**config.mk**
```make
export PLATFORM = ihp-sg13g2
export DESIGN_NAME = axi4_slave_mem_arbiter
export DESIGN_NICKNAME = d
export VERILOG_FILES = /design/src/rtl/axi4_slave_pkg.sv /design/src/rtl/axi4_slave_arb_stats.sv /design/src/rtl/axi4_slave_mem_arbiter.sv
export SDC_FILE = /design/constraint.sdc
export NUM_CORES = 1
export LEC_CHECK = 0
export ABC_CLOCK_PERIOD_IN_PS = 1600
export BUFFER_PORTS_ARGS = -buffer_cell sg13g2_buf_2
export CELL_PAD_IN_SITES_DETAIL_PLACEMENT = 0
export CELL_PAD_IN_SITES_GLOBAL_PLACEMENT = 2
export CORE_MARGIN = 17
export CORE_UTILIZATION = 13
export DETAILED_ROUTE_END_ITERATION = 10
export GPL_TIMING_DRIVEN = 0
export HOLD_SLACK_MARGIN = 0.05
export PLACE_DENSITY_LB_ADDON = 0.1
export SKIP_LAST_GASP = 1
export SLEW_MARGIN = 30
export SYNTH_ARGS = -nofsm -noshare
export SYNTH_HDL_FRONTEND = slang
export SYNTH_SLANG_ARGS = --single-unit
```
**constraint.sdc**
```tcl
create_clock -name CLK -period 1.6 [get_ports CLK]
set_input_delay 0.32 -clock CLK [delete_from_list [all_inputs] [get_ports CLK]]
set_output_delay 0.32 -clock CLK [all_outputs]
set_load 0.01 [all_outputs]
```
**src/rtl/axi4_slave_pkg.sv**
```systemverilog
// Shared types for the AXI4 slave memory arbiter: FSM states, requester sides
// and the width of the per-ownership beat counter.
package axi4_slave_pkg;

  typedef enum logic [1:0] {
    IDLE   = 2'd0,
    WR_OWN = 2'd1,
    RD_OWN = 2'd2
  } arb_state_e;

  typedef enum logic {
    SIDE_WR = 1'b0,
    SIDE_RD = 1'b1
  } arb_side_e;

  localparam int HOLD_CNT_W = 8;

endpackage

```
**src/rtl/axi4_slave_arb_stats.sv**
```systemverilog
// Saturating activity counters for the memory arbiter (write beats, read
// beats, conflict cycles). Only built when AXI4_SLAVE_MEM_ARB_STATS_EN is set.
module axi4_slave_arb_stats (
  input  logic        CLK,
  input  logic        RST,
  input  logic        wr_beat,
  input  logic        rd_beat,
  input  logic        conflict,
  output logic [31:0] stat_wr_beats,
  output logic [31:0] stat_rd_beats,
  output logic [31:0] stat_conflicts
);

  always_ff @(posedge CLK) begin
    if (!RST) begin
      stat_wr_beats  <= '0;
      stat_rd_beats  <= '0;
      stat_conflicts <= '0;
    end else begin
      // Counters stick at all-ones rather than wrapping.
      if (wr_beat && (stat_wr_beats != '1)) begin
        stat_wr_beats <= stat_wr_beats + 32'd1;
      end
      if (rd_beat && (stat_rd_beats != '1)) begin
        stat_rd_beats <= stat_rd_beats + 32'd1;
      end
      if (conflict && (stat_conflicts != '1)) begin
        stat_conflicts <= stat_conflicts + 32'd1;
      end
    end
  end

endmodule

```
**src/rtl/axi4_slave_mem_arbiter.sv**
```systemverilog
// Single-port memory arbiter between the AXI4 slave write-data and read-data paths.
// Optional statistics counters are enabled with AXI4_SLAVE_MEM_ARB_STATS_EN.
module axi4_slave_mem_arbiter
  import axi4_slave_pkg::*;
#(
  parameter int ADDR_WIDTH    = 32,
  parameter int DATA_WIDTH    = 32,
  parameter int MEM_ADDR_BITS = 12,
  parameter int MAX_HOLD      = 16
) (
  input  logic                    CLK,
  input  logic                    RST,
  input  logic                    wr_req,
  input  logic                    wr_last,
  input  logic [ADDR_WIDTH-1:0]   wr_addr,
  input  logic [DATA_WIDTH-1:0]   wr_data,
  input  logic [DATA_WIDTH/8-1:0] wr_strb,
  output logic                    wr_gnt,
  input  logic                    rd_req,
  input  logic                    rd_last,
  input  logic [ADDR_WIDTH-1:0]   rd_addr,
  output logic                    rd_gnt,
  output logic [DATA_WIDTH-1:0]   rd_data,
  output logic                    rd_data_valid,
  output logic                    mem_en,
  output logic                    mem_we,
  output logic [MEM_ADDR_BITS-1:0] mem_addr,
  output logic [DATA_WIDTH-1:0]   mem_wdata,
  output logic [DATA_WIDTH/8-1:0] mem_be,
  input  logic [DATA_WIDTH-1:0]   mem_rdata,
  output logic [1:0]              dbg_state
`ifdef AXI4_SLAVE_MEM_ARB_STATS_EN
  ,
  output logic [31:0]             stat_wr_beats,
  output logic [31:0]             stat_rd_beats,
  output logic [31:0]             stat_conflicts
`endif
);

  // Handshake: a beat transfers in the cycle where req and gnt are both high;
  // gnt depends combinationally on req, req must stay stable until granted,
  // and a read's data arrives with rd_data_valid exactly one cycle later.

  localparam logic [HOLD_CNT_W:0] MAX_HOLD_C = MAX_HOLD[HOLD_CNT_W:0];

  arb_state_e                state_q, state_d;
  arb_side_e                 pref_q, pref_d;
  logic [HOLD_CNT_W-1:0]     hold_q, hold_d;
  logic [HOLD_CNT_W:0]       hold_inc;
  logic                      rvalid_q;
  logic                      own_wr, own_rd;
  logic                      other_req, last_acc, end_own;
  logic [ADDR_WIDTH-1:0]     sel_addr;
  logic                      unused_addr_bits;

  // Effective owner; no grants while reset is held.
  always_comb begin
    own_wr = 1'b0;
    own_rd = 1'b0;
    if (RST) begin
      case (state_q)
        WR_OWN: own_wr = 1'b1;
        RD_OWN: own_rd = 1'b1;
        default: begin
          if (wr_req && rd_req) begin
            own_wr = (pref_q == SIDE_WR);
            own_rd = (pref_q == SIDE_RD);
          end else begin
            own_wr = wr_req;
            own_rd = rd_req;
          end
        end
      endcase
    end
  end

  assign wr_gnt = own_wr & wr_req;
  assign rd_gnt = own_rd & rd_req;

  always_comb begin
    state_d   = state_q;
    pref_d    = pref_q;
    hold_d    = hold_q;
    hold_inc  = {1'b0, hold_q} + 1'b1;
    other_req = own_wr ? rd_req : wr_req;
    last_acc  = own_wr ? wr_last : rd_last;
    end_own   = last_acc || ((hold_inc >= MAX_HOLD_C) && other_req);
    if (wr_gnt || rd_gnt) begin
      if (end_own) begin
        hold_d = '0;
        pref_d = own_wr ? SIDE_RD : SIDE_WR;
        if (other_req) begin
          state_d = own_wr ? RD_OWN : WR_OWN;
        end else begin
          state_d = IDLE;
        end
      end else begin
        state_d = own_wr ? WR_OWN : RD_OWN;
        // Long unsplit bursts saturate the counter instead of wrapping.
        hold_d  = hold_inc[HOLD_CNT_W] ? '1 : hold_inc[HOLD_CNT_W-1:0];
      end
    end
  end

  always_ff @(posedge CLK) begin
    if (!RST) begin
      state_q  <= IDLE;
      pref_q   <= SIDE_WR;
      hold_q   <= '0;
      rvalid_q <= 1'b0;
    end else begin
      state_q  <= state_d;
      pref_q   <= pref_d;
      hold_q   <= hold_d;
      rvalid_q <= rd_gnt;
    end
  end

  assign sel_addr         = wr_gnt ? wr_addr : rd_addr;
  assign unused_addr_bits = ^sel_addr[ADDR_WIDTH-1:MEM_ADDR_BITS];

  assign mem_en        = wr_gnt | rd_gnt;
  assign mem_we        = wr_gnt;
  assign mem_addr      = sel_addr[MEM_ADDR_BITS-1:0];
  assign mem_wdata     = wr_data;
  assign mem_be        = wr_gnt ? wr_strb : '0;
  assign rd_data       = mem_rdata;
  assign rd_data_valid = rvalid_q;
  assign dbg_state     = state_q;

`ifdef AXI4_SLAVE_MEM_ARB_STATS_EN
  logic conflict;

  // A requester held off by the effective owner of the other side.
  assign conflict = (wr_req && !wr_gnt && own_rd) || (rd_req && !rd_gnt && own_wr);

  axi4_slave_arb_stats u_stats (
    .CLK            (CLK),
    .RST            (RST),
    .wr_beat        (wr_gnt),
    .rd_beat        (rd_gnt),
    .conflict       (conflict),
    .stat_wr_beats  (stat_wr_beats),
    .stat_rd_beats  (stat_rd_beats),
    .stat_conflicts (stat_conflicts)
  );
`endif

endmodule

```
==> results.yml, run 1 <==
status:
  run_status: "complete, no violations"
setup_path:
  cell_chain_critical_path: "buf_4, and2_1, o21ai_1, and3_2, buf_8, buf_1, mux2_1, buf_2"
  rrSetupSlack_ns: 0.16
  crit_family: "buffers and inverters"
  critical_path_arrival_ns: 1.20
  critical_path.n_buffers_inverters: 4
  cp-end-kind: "primary output"
  setup.worst_path.class: "in2out"
  critPathSlowestCell: "sg13g2_and3_2"
  critical_path_peak_fanout: 6
  critPathMaxStageDelay_ns: 0.20
  cp-start-kind: "input port"
  critPathRequiredTime_ns: 1.28
finish:
  final_cell_count_no_fill: 340
  multi_input_comb_area_um2: 1056
  layout.cell_area.non_filler_um2: 3690
  share_of_post_route_cells_with_drive_strength_above_1_pct: 41.47
  register_area_um2: 591.5
  num_antenna_cells: 0
  area_growth_syn_to_layout_pct: 63.37
  final_nets: 480
  finish.utilization_pct: 21.83
  fillers: 1266
power_and_ir_drop:
  irDropWorstVdd_uv: 1562
  power_density_nw_per_um2: 252.9
  power_leakage_nw: 835.0
timing:
  max-slew-margin-rel_pct: 91.80
  hold_viol_final: 0
  setup_ws_ns: 0.07972
  final_count_of_negative_setup_slack_endpoints: 0
  final.hold.worst_slack_ns: 0.3248
  worstMarginPinSlew_ns: 0.2057
  period_needed_ns: 1.520
  max_freq_mhz: 657.8
  report.final.slew_viol_count: 0
  clock_skew_ns: 0.002659
  fanout_violations: 0
  min_period_over_period_pct: 95.02
clock_network:
  cts.clk_slew.worst_paths_ns: 0.05
  clk-insertion-delay-late_ns: 0.17
  numCtsBuffers: 3
  ctsHtreeMaxLevel: 1
  clock_sink_count: 12
  clk_path_buf_depth: 2
  cts-root-buf: "sg13g2_buf_4"
  cts_tree: "done"
detailed_routing:
  drt_first_pass_iters: 4
  dr_wl_metal3_mm: 3.936
  route.final.wire_length_mm: 8.743
  detailroute.wirelength.metal4_um: 0
  wl_metal2_mm: 4.807
  route.detailed.vias_per_inst: 4.474
  route.vias.total: 1521
  wl_per_cell_um: 25.71
  drt_drc_violations_left: 0
  ant_nets: 0
  drt_iter0_markers: 64
placement:
  gp_congestion: 0.5594
  pre_cts_ws_ns: -0.5393
  numPlacedInstances: 326
  place.port_buffers: 120
  detailed_place.area_um2: 3471
  hpwl_detailed_mm: 7.773
floorplanning:
  floorplan.initialDensity_pct: 13.36
  die_area_um2: 27500
  row_count: 34
  design.portCount: 225
  floorplan.core_area_um2: 16900
  die_w_um: 165.8
  die-height_um: 165.8
  n_tap_cell: 0
global_routing:
  antenna_found_initial: 0
  grt_util_all_layers_pct: 4.043
  global_route.overflow_total: 0
  wire_length_of_the_first_global_routing_pass_mm: 12.72
  largest_net_degree_at_the_start_of_global_routing: 9
  grt_pass1_vias: 1705
synthesis:
  syn-cell-area_um2: 2259
  synth-seq-cells: 12
  netlist-cell-type-count: 29
  ys_seq_area_share_pct: 26.02
  mean_instance_size_in_the_synthesized_netlist_um2: 11.95
  post_synth_inst_count: 189
  ys.warnings.count: 1
job:
  cap_viol_max_count: 0
min_path:
  holdCritPathClass: "reg2reg"
## path summary, 6_finish.rpt
kind                              startpoint           to  depth (start not counted)
worst max register to register  dbg_state[1]    hold_q[7]                          8
worst min-delay path               hold_q[2]    hold_q[2]                          2
worst min register to register     hold_q[2]    hold_q[2]                          2
worst max-delay path                  rd_req  mem_addr[7]                          8
## cells in the final DEF (no fill, tap or decap)
master	Yosys	routed
sg13g2_a21o_1	4	4
sg13g2_a21oi_1	8	8
sg13g2_a221oi_1	6	6
sg13g2_and2_1	8	8
sg13g2_and3_1	3	2
sg13g2_and3_2	0	1
sg13g2_and4_1	1	1
sg13g2_buf_1	65	79
sg13g2_buf_16	0	1
sg13g2_buf_2	4	120
sg13g2_buf_4	2	9
sg13g2_buf_8	0	2
sg13g2_dfrbpq_1	12	10
sg13g2_dfrbpq_2	0	2
sg13g2_inv_1	7	7
sg13g2_inv_2	2	2
sg13g2_inv_8	1	1
sg13g2_mux2_1	12	12
sg13g2_nand2_1	8	8
sg13g2_nand2_2	1	1
sg13g2_nand2b_1	1	1
sg13g2_nand2b_2	1	1
sg13g2_nand3_1	17	17
sg13g2_nand3b_1	1	1
sg13g2_nand4_1	6	6
sg13g2_nor2b_2	1	1
sg13g2_nor3_1	3	3
sg13g2_nor4_1	1	1
sg13g2_o21ai_1	10	10
sg13g2_or2_1	1	1
sg13g2_or3_1	1	1
sg13g2_or4_1	1	1
sg13g2_tiehi	1	12
## per-layer routing
metal,vias to the layer above,GRT usage [%],part of all wire (%)
Metal5,-,0,0
Metal4,0,0,0
Metal3,0,6.742,45
Metal2,635,9.775,55
Metal1,886,-,-
## synthesized netlist by cell type (all sizes together)
cell type / n / share of area, %
a21o: 4 / 2.2
a21oi: 8 / 3.2
a221oi: 6 / 3.9
and2: 8 / 3.2
and3: 3 / 1.7
and4: 1 / 0.64
buf: 71 / 24
dfrbpq: 12 / 26
inv: 10 / 3.1
mux2: 12 / 9.6
nand2: 9 / 3.1
nand2b: 2 / 1.0
nand3: 17 / 6.8
nand3b: 1 / 0.56
nand4: 6 / 2.9
nor2b: 1 / 0.56
nor3: 3 / 1.2
nor4: 1 / 0.48
o21ai: 10 / 4.0
or2: 1 / 0.40
or3: 1 / 0.56
or4: 1 / 0.64
tiehi: 1 / 0.32
## logic make-up after synthesis
logic type,count (synthesis),share of synthesized area (%)
buffers and inverters,81,26.91
multiplexers,12,9.639
AO/OA/AOI/OAI,28,13.33
AND/OR/NAND/NOR,55,23.78
flip-flops,12,26.02
other,1,0.3213
## registers in the layout, indices dropped and copies added, names as in the netlist
signal / cells
hold_q: 8
rd_data_valid: 1
pref_q: 1
dbg_state: 2
## cell type report
type | count | share of cell area, %
Buffer | 70 | 14.70
Clock buffer | 3 | 1.180
Inverter | 10 | 1.917
Multi-Input combinational cell | 95 | 28.61
Sequential cell | 12 | 16.03
Tie cell | 12 | 2.360
Timing Repair Buffer | 138 | 35.20
## worst min-delay path: stages (launching register included)
cell,delay [ns]
sg13g2_dfrbpq_1,0.19
sg13g2_inv_1,0.03
sg13g2_a221oi_1,0.07
## power by group
part,internal (mW),switching [mW]
combinational,0.196,0.159
clock,0.0692,0.0674
sequential,0.428,0.0123
## stage by stage
step           setup TNS [ns]  total power [mW]
2_1_floorplan               0            0.6110
5_1_grt             -0.004355            0.9875
3_3_place_gp          -0.9764            0.7725
6_report                    0            0.9332
4_1_cts                     0            0.9370
3_5_place_dp           -6.917            0.7733
## timing repair
action	in CTS	in global routing
setup buffers	4	9
pin swaps	2	4
hold endpoints to repair	0	0
hold buffers	0	0
gates resized for setup	16	3
setup endpoints to repair	17	19
No activity file was read; power rests on OpenSTA's default activity.
==> inputs of run 2 (changes only) <==
BUFFER_PORTS_ARGS = -buffer_cell sg13g2_buf_1   (was -buffer_cell sg13g2_buf_2)
==> run 2 against run 1 <==
  * Final area shrank 5.2%
  * Count of clock-buffer cells in the layout unchanged
  * Via count grew 1.1%
  * Combinational power down 8.5%
  * Wire length grew 0.10%
  * Register-to-register slack got worse by 0.03 ns
  * Sequential share of layout area is 0.88 points higher
==> results.yml, run 2 (same netlist as run 1, synthesis figures left out) <==
finish:
  finish.utilization_pct: 20.70
  share_of_post_route_cells_with_drive_strength_above_1_pct: 8.504
  final_nets: 481
  area_growth_syn_to_layout_pct: 54.86
  layout.cells.most_common: "sg13g2_buf_1"
  largest-register: "hold_q"
  num_antenna_cells: 0
  layout.cell_area.non_filler_um2: 3498
  fillers: 1269
  layout_common_cells: "sg13g2_buf_1 (194), sg13g2_nand3_1 (17), sg13g2_mux2_1 (12), sg13g2_tiehi (12)"
  largest_register_ff_count: 8
detailed_routing:
  route.detailed.vias_per_inst: 4.510
  detailroute.wirelength.metal4_um: 5
  drt_iter0_markers: 65
  ant_nets: 0
  wl_per_cell_um: 25.67
  drt_drc_violations_left: 0
  wl_metal2_mm: 4.587
  route.final.wire_length_mm: 8.752
  drt_first_pass_iters: 4
  dr_wl_metal3_mm: 4.159
  route.vias.total: 1538
global_routing:
  global_route.overflow_total: 0
  wire_length_of_the_first_global_routing_pass_mm: 13.02
  antenna_found_initial: 0
  largest_net_degree_at_the_start_of_global_routing: 9
  grt_util_all_layers_pct: 4.156
  grt_pass1_vias: 1673
clock_network:
  cts-hold-fix-buffers: 0
  ctsHtreeMaxLevel: 1
  clk-insertion-delay-late_ns: 0.18
  clock_sink_count: 12
  cts-root-buf: "sg13g2_buf_4"
  clk_path_buf_depth: 2
  numCtsBuffers: 3
  cts_tree: "done"
  cts.clk_slew.worst_paths_ns: 0.05
setup_path:
  critPathRequiredTime_ns: 1.28
  cell_chain_critical_path: "nor2b_2, o21ai_1, and3_2, buf_8, buf_1, mux2_1, buf_2"
  critical_path.n_buffers_inverters: 3
  critical_path_arrival_ns: 1.20
  crit_family: "simple AND/OR/NAND/NOR gates"
  cp-start-kind: "register"
  critPathMaxStageDelay_ns: 0.21
  critical_path_peak_fanout: 6
  cp-end-kind: "primary output"
  critPathSlowestCell: "sg13g2_dfrbpq_2"
  setup.worst_path.class: "reg2out"
timing:
  clock_skew_ns: 0.003573
  final.hold.worst_slack_ns: 0.3202
  period_needed_ns: 1.519
  totalNegativeSetupSlack_ns: 0
  rsz0062_at_grt: "yes"
  worstMarginPinSlew_ns: 0.2193
  report.final.slew_viol_count: 0
  hold_viol_final: 0
  setup_ws_ns: 0.08109
  max-slew-margin-rel_pct: 91.25
  fanout_violations: 0
  final_count_of_negative_setup_slack_endpoints: 0
  min_period_over_period_pct: 94.93
  max_freq_mhz: 658.4
placement:
  gp_congestion: 0.5612
  hpwl_detailed_mm: 7.824
  detailed_place.area_um2: 3253
  place.port_buffers: 120
  pre_cts_ws_ns: -0.6192
power_and_ir_drop:
  power.share.switching_pct: 26.89
  power_density_nw_per_um2: 259.8
  power_leakage_nw: 841.7
  irDropWorstVdd_uv: 4505
  netSwitchingPower_uw: 244.3
  p_int_uw: 663.5
  power.share.combinational_pct: 35.7
  power.sequential.fraction_pct: 48.4
  clk_pwr_share_pct: 15.8
floorplanning:
  row_count: 34
  die_area_um2: 27500
  die_w_um: 165.8
  floorplan.initialDensity_pct: 13.36
  floorplan.core_area_um2: 16900
  die-height_um: 165.8
  design.portCount: 225
  n_tap_cell: 0
job:
  cap_viol_max_count: 0
min_path:
  holdCritPathClass: "reg2reg"
status:
  run_status: "complete, no violations"
run 2: cell count changes in the layout (fill, tap and decap cells not counted), sizes merged:
cell,delta
buf,+1
run 2: layout make-up:
cell class / instances / area [um^2] / area share (%)
Multi-Input combinational cell: 95 / 1063 / 30.39
Inverter: 10 / 70.76 / 2.023
Buffer: 70 / 542.5 / 15.51
Tie cell: 12 / 87.09 / 2.490
Clock buffer: 3 / 43.55 / 1.245
Sequential cell: 12 / 591.5 / 16.91
Timing Repair Buffer: 139 / 1100 / 31.43
run 2: final timing paths:
check | from | end | slack [ns] | depth (start not counted)
setup / recovery | dbg_state[1] | mem_addr[8] | 0.08 | 7
hold / removal | hold_q[2] | hold_q[2] | 0.32 | 2
setup reg to reg | dbg_state[1] | hold_q[7] | 0.13 | 8
hold reg to reg | hold_q[2] | hold_q[2] | 0.32 | 2
run 2: power by group through the flow:
stage	combinational (mW)	sequential [mW]	clock, mW
finish	0.325	0.440	0.144
global placement	0.291	0.446	0
CTS	0.316	0.441	0.153
detailed placement	0.292	0.446	0
floorplan	0.168	0.443	0
global route	0.362	0.441	0.163
run 2: tightest hold or removal path: stages (launching register included):
cell             delay (ns)
sg13g2_dfrbpq_1        0.19
sg13g2_inv_1           0.04
sg13g2_a221oi_1        0.06
run 2: layer usage:
metal   GRT usage (%)  part of all wire [%]
Metal2          9.726                    52
Metal3          7.178                    48
Metal4              0                 0.057
Metal5              0                     0
run 2: through the flow:
step,power [mW],cells
floorplan,0.6110,200
global placement,0.7366,320
detailed placement,0.7377,326
CTS,0.9093,333
global route,0.9664,341
finish,0.9087,341
run 2: what timing repair did:
item	in CTS	in global routing
setup buffers	5	9
gates resized for setup	20	7
pin swaps	3	5
endpoints found under the setup margin	25	22
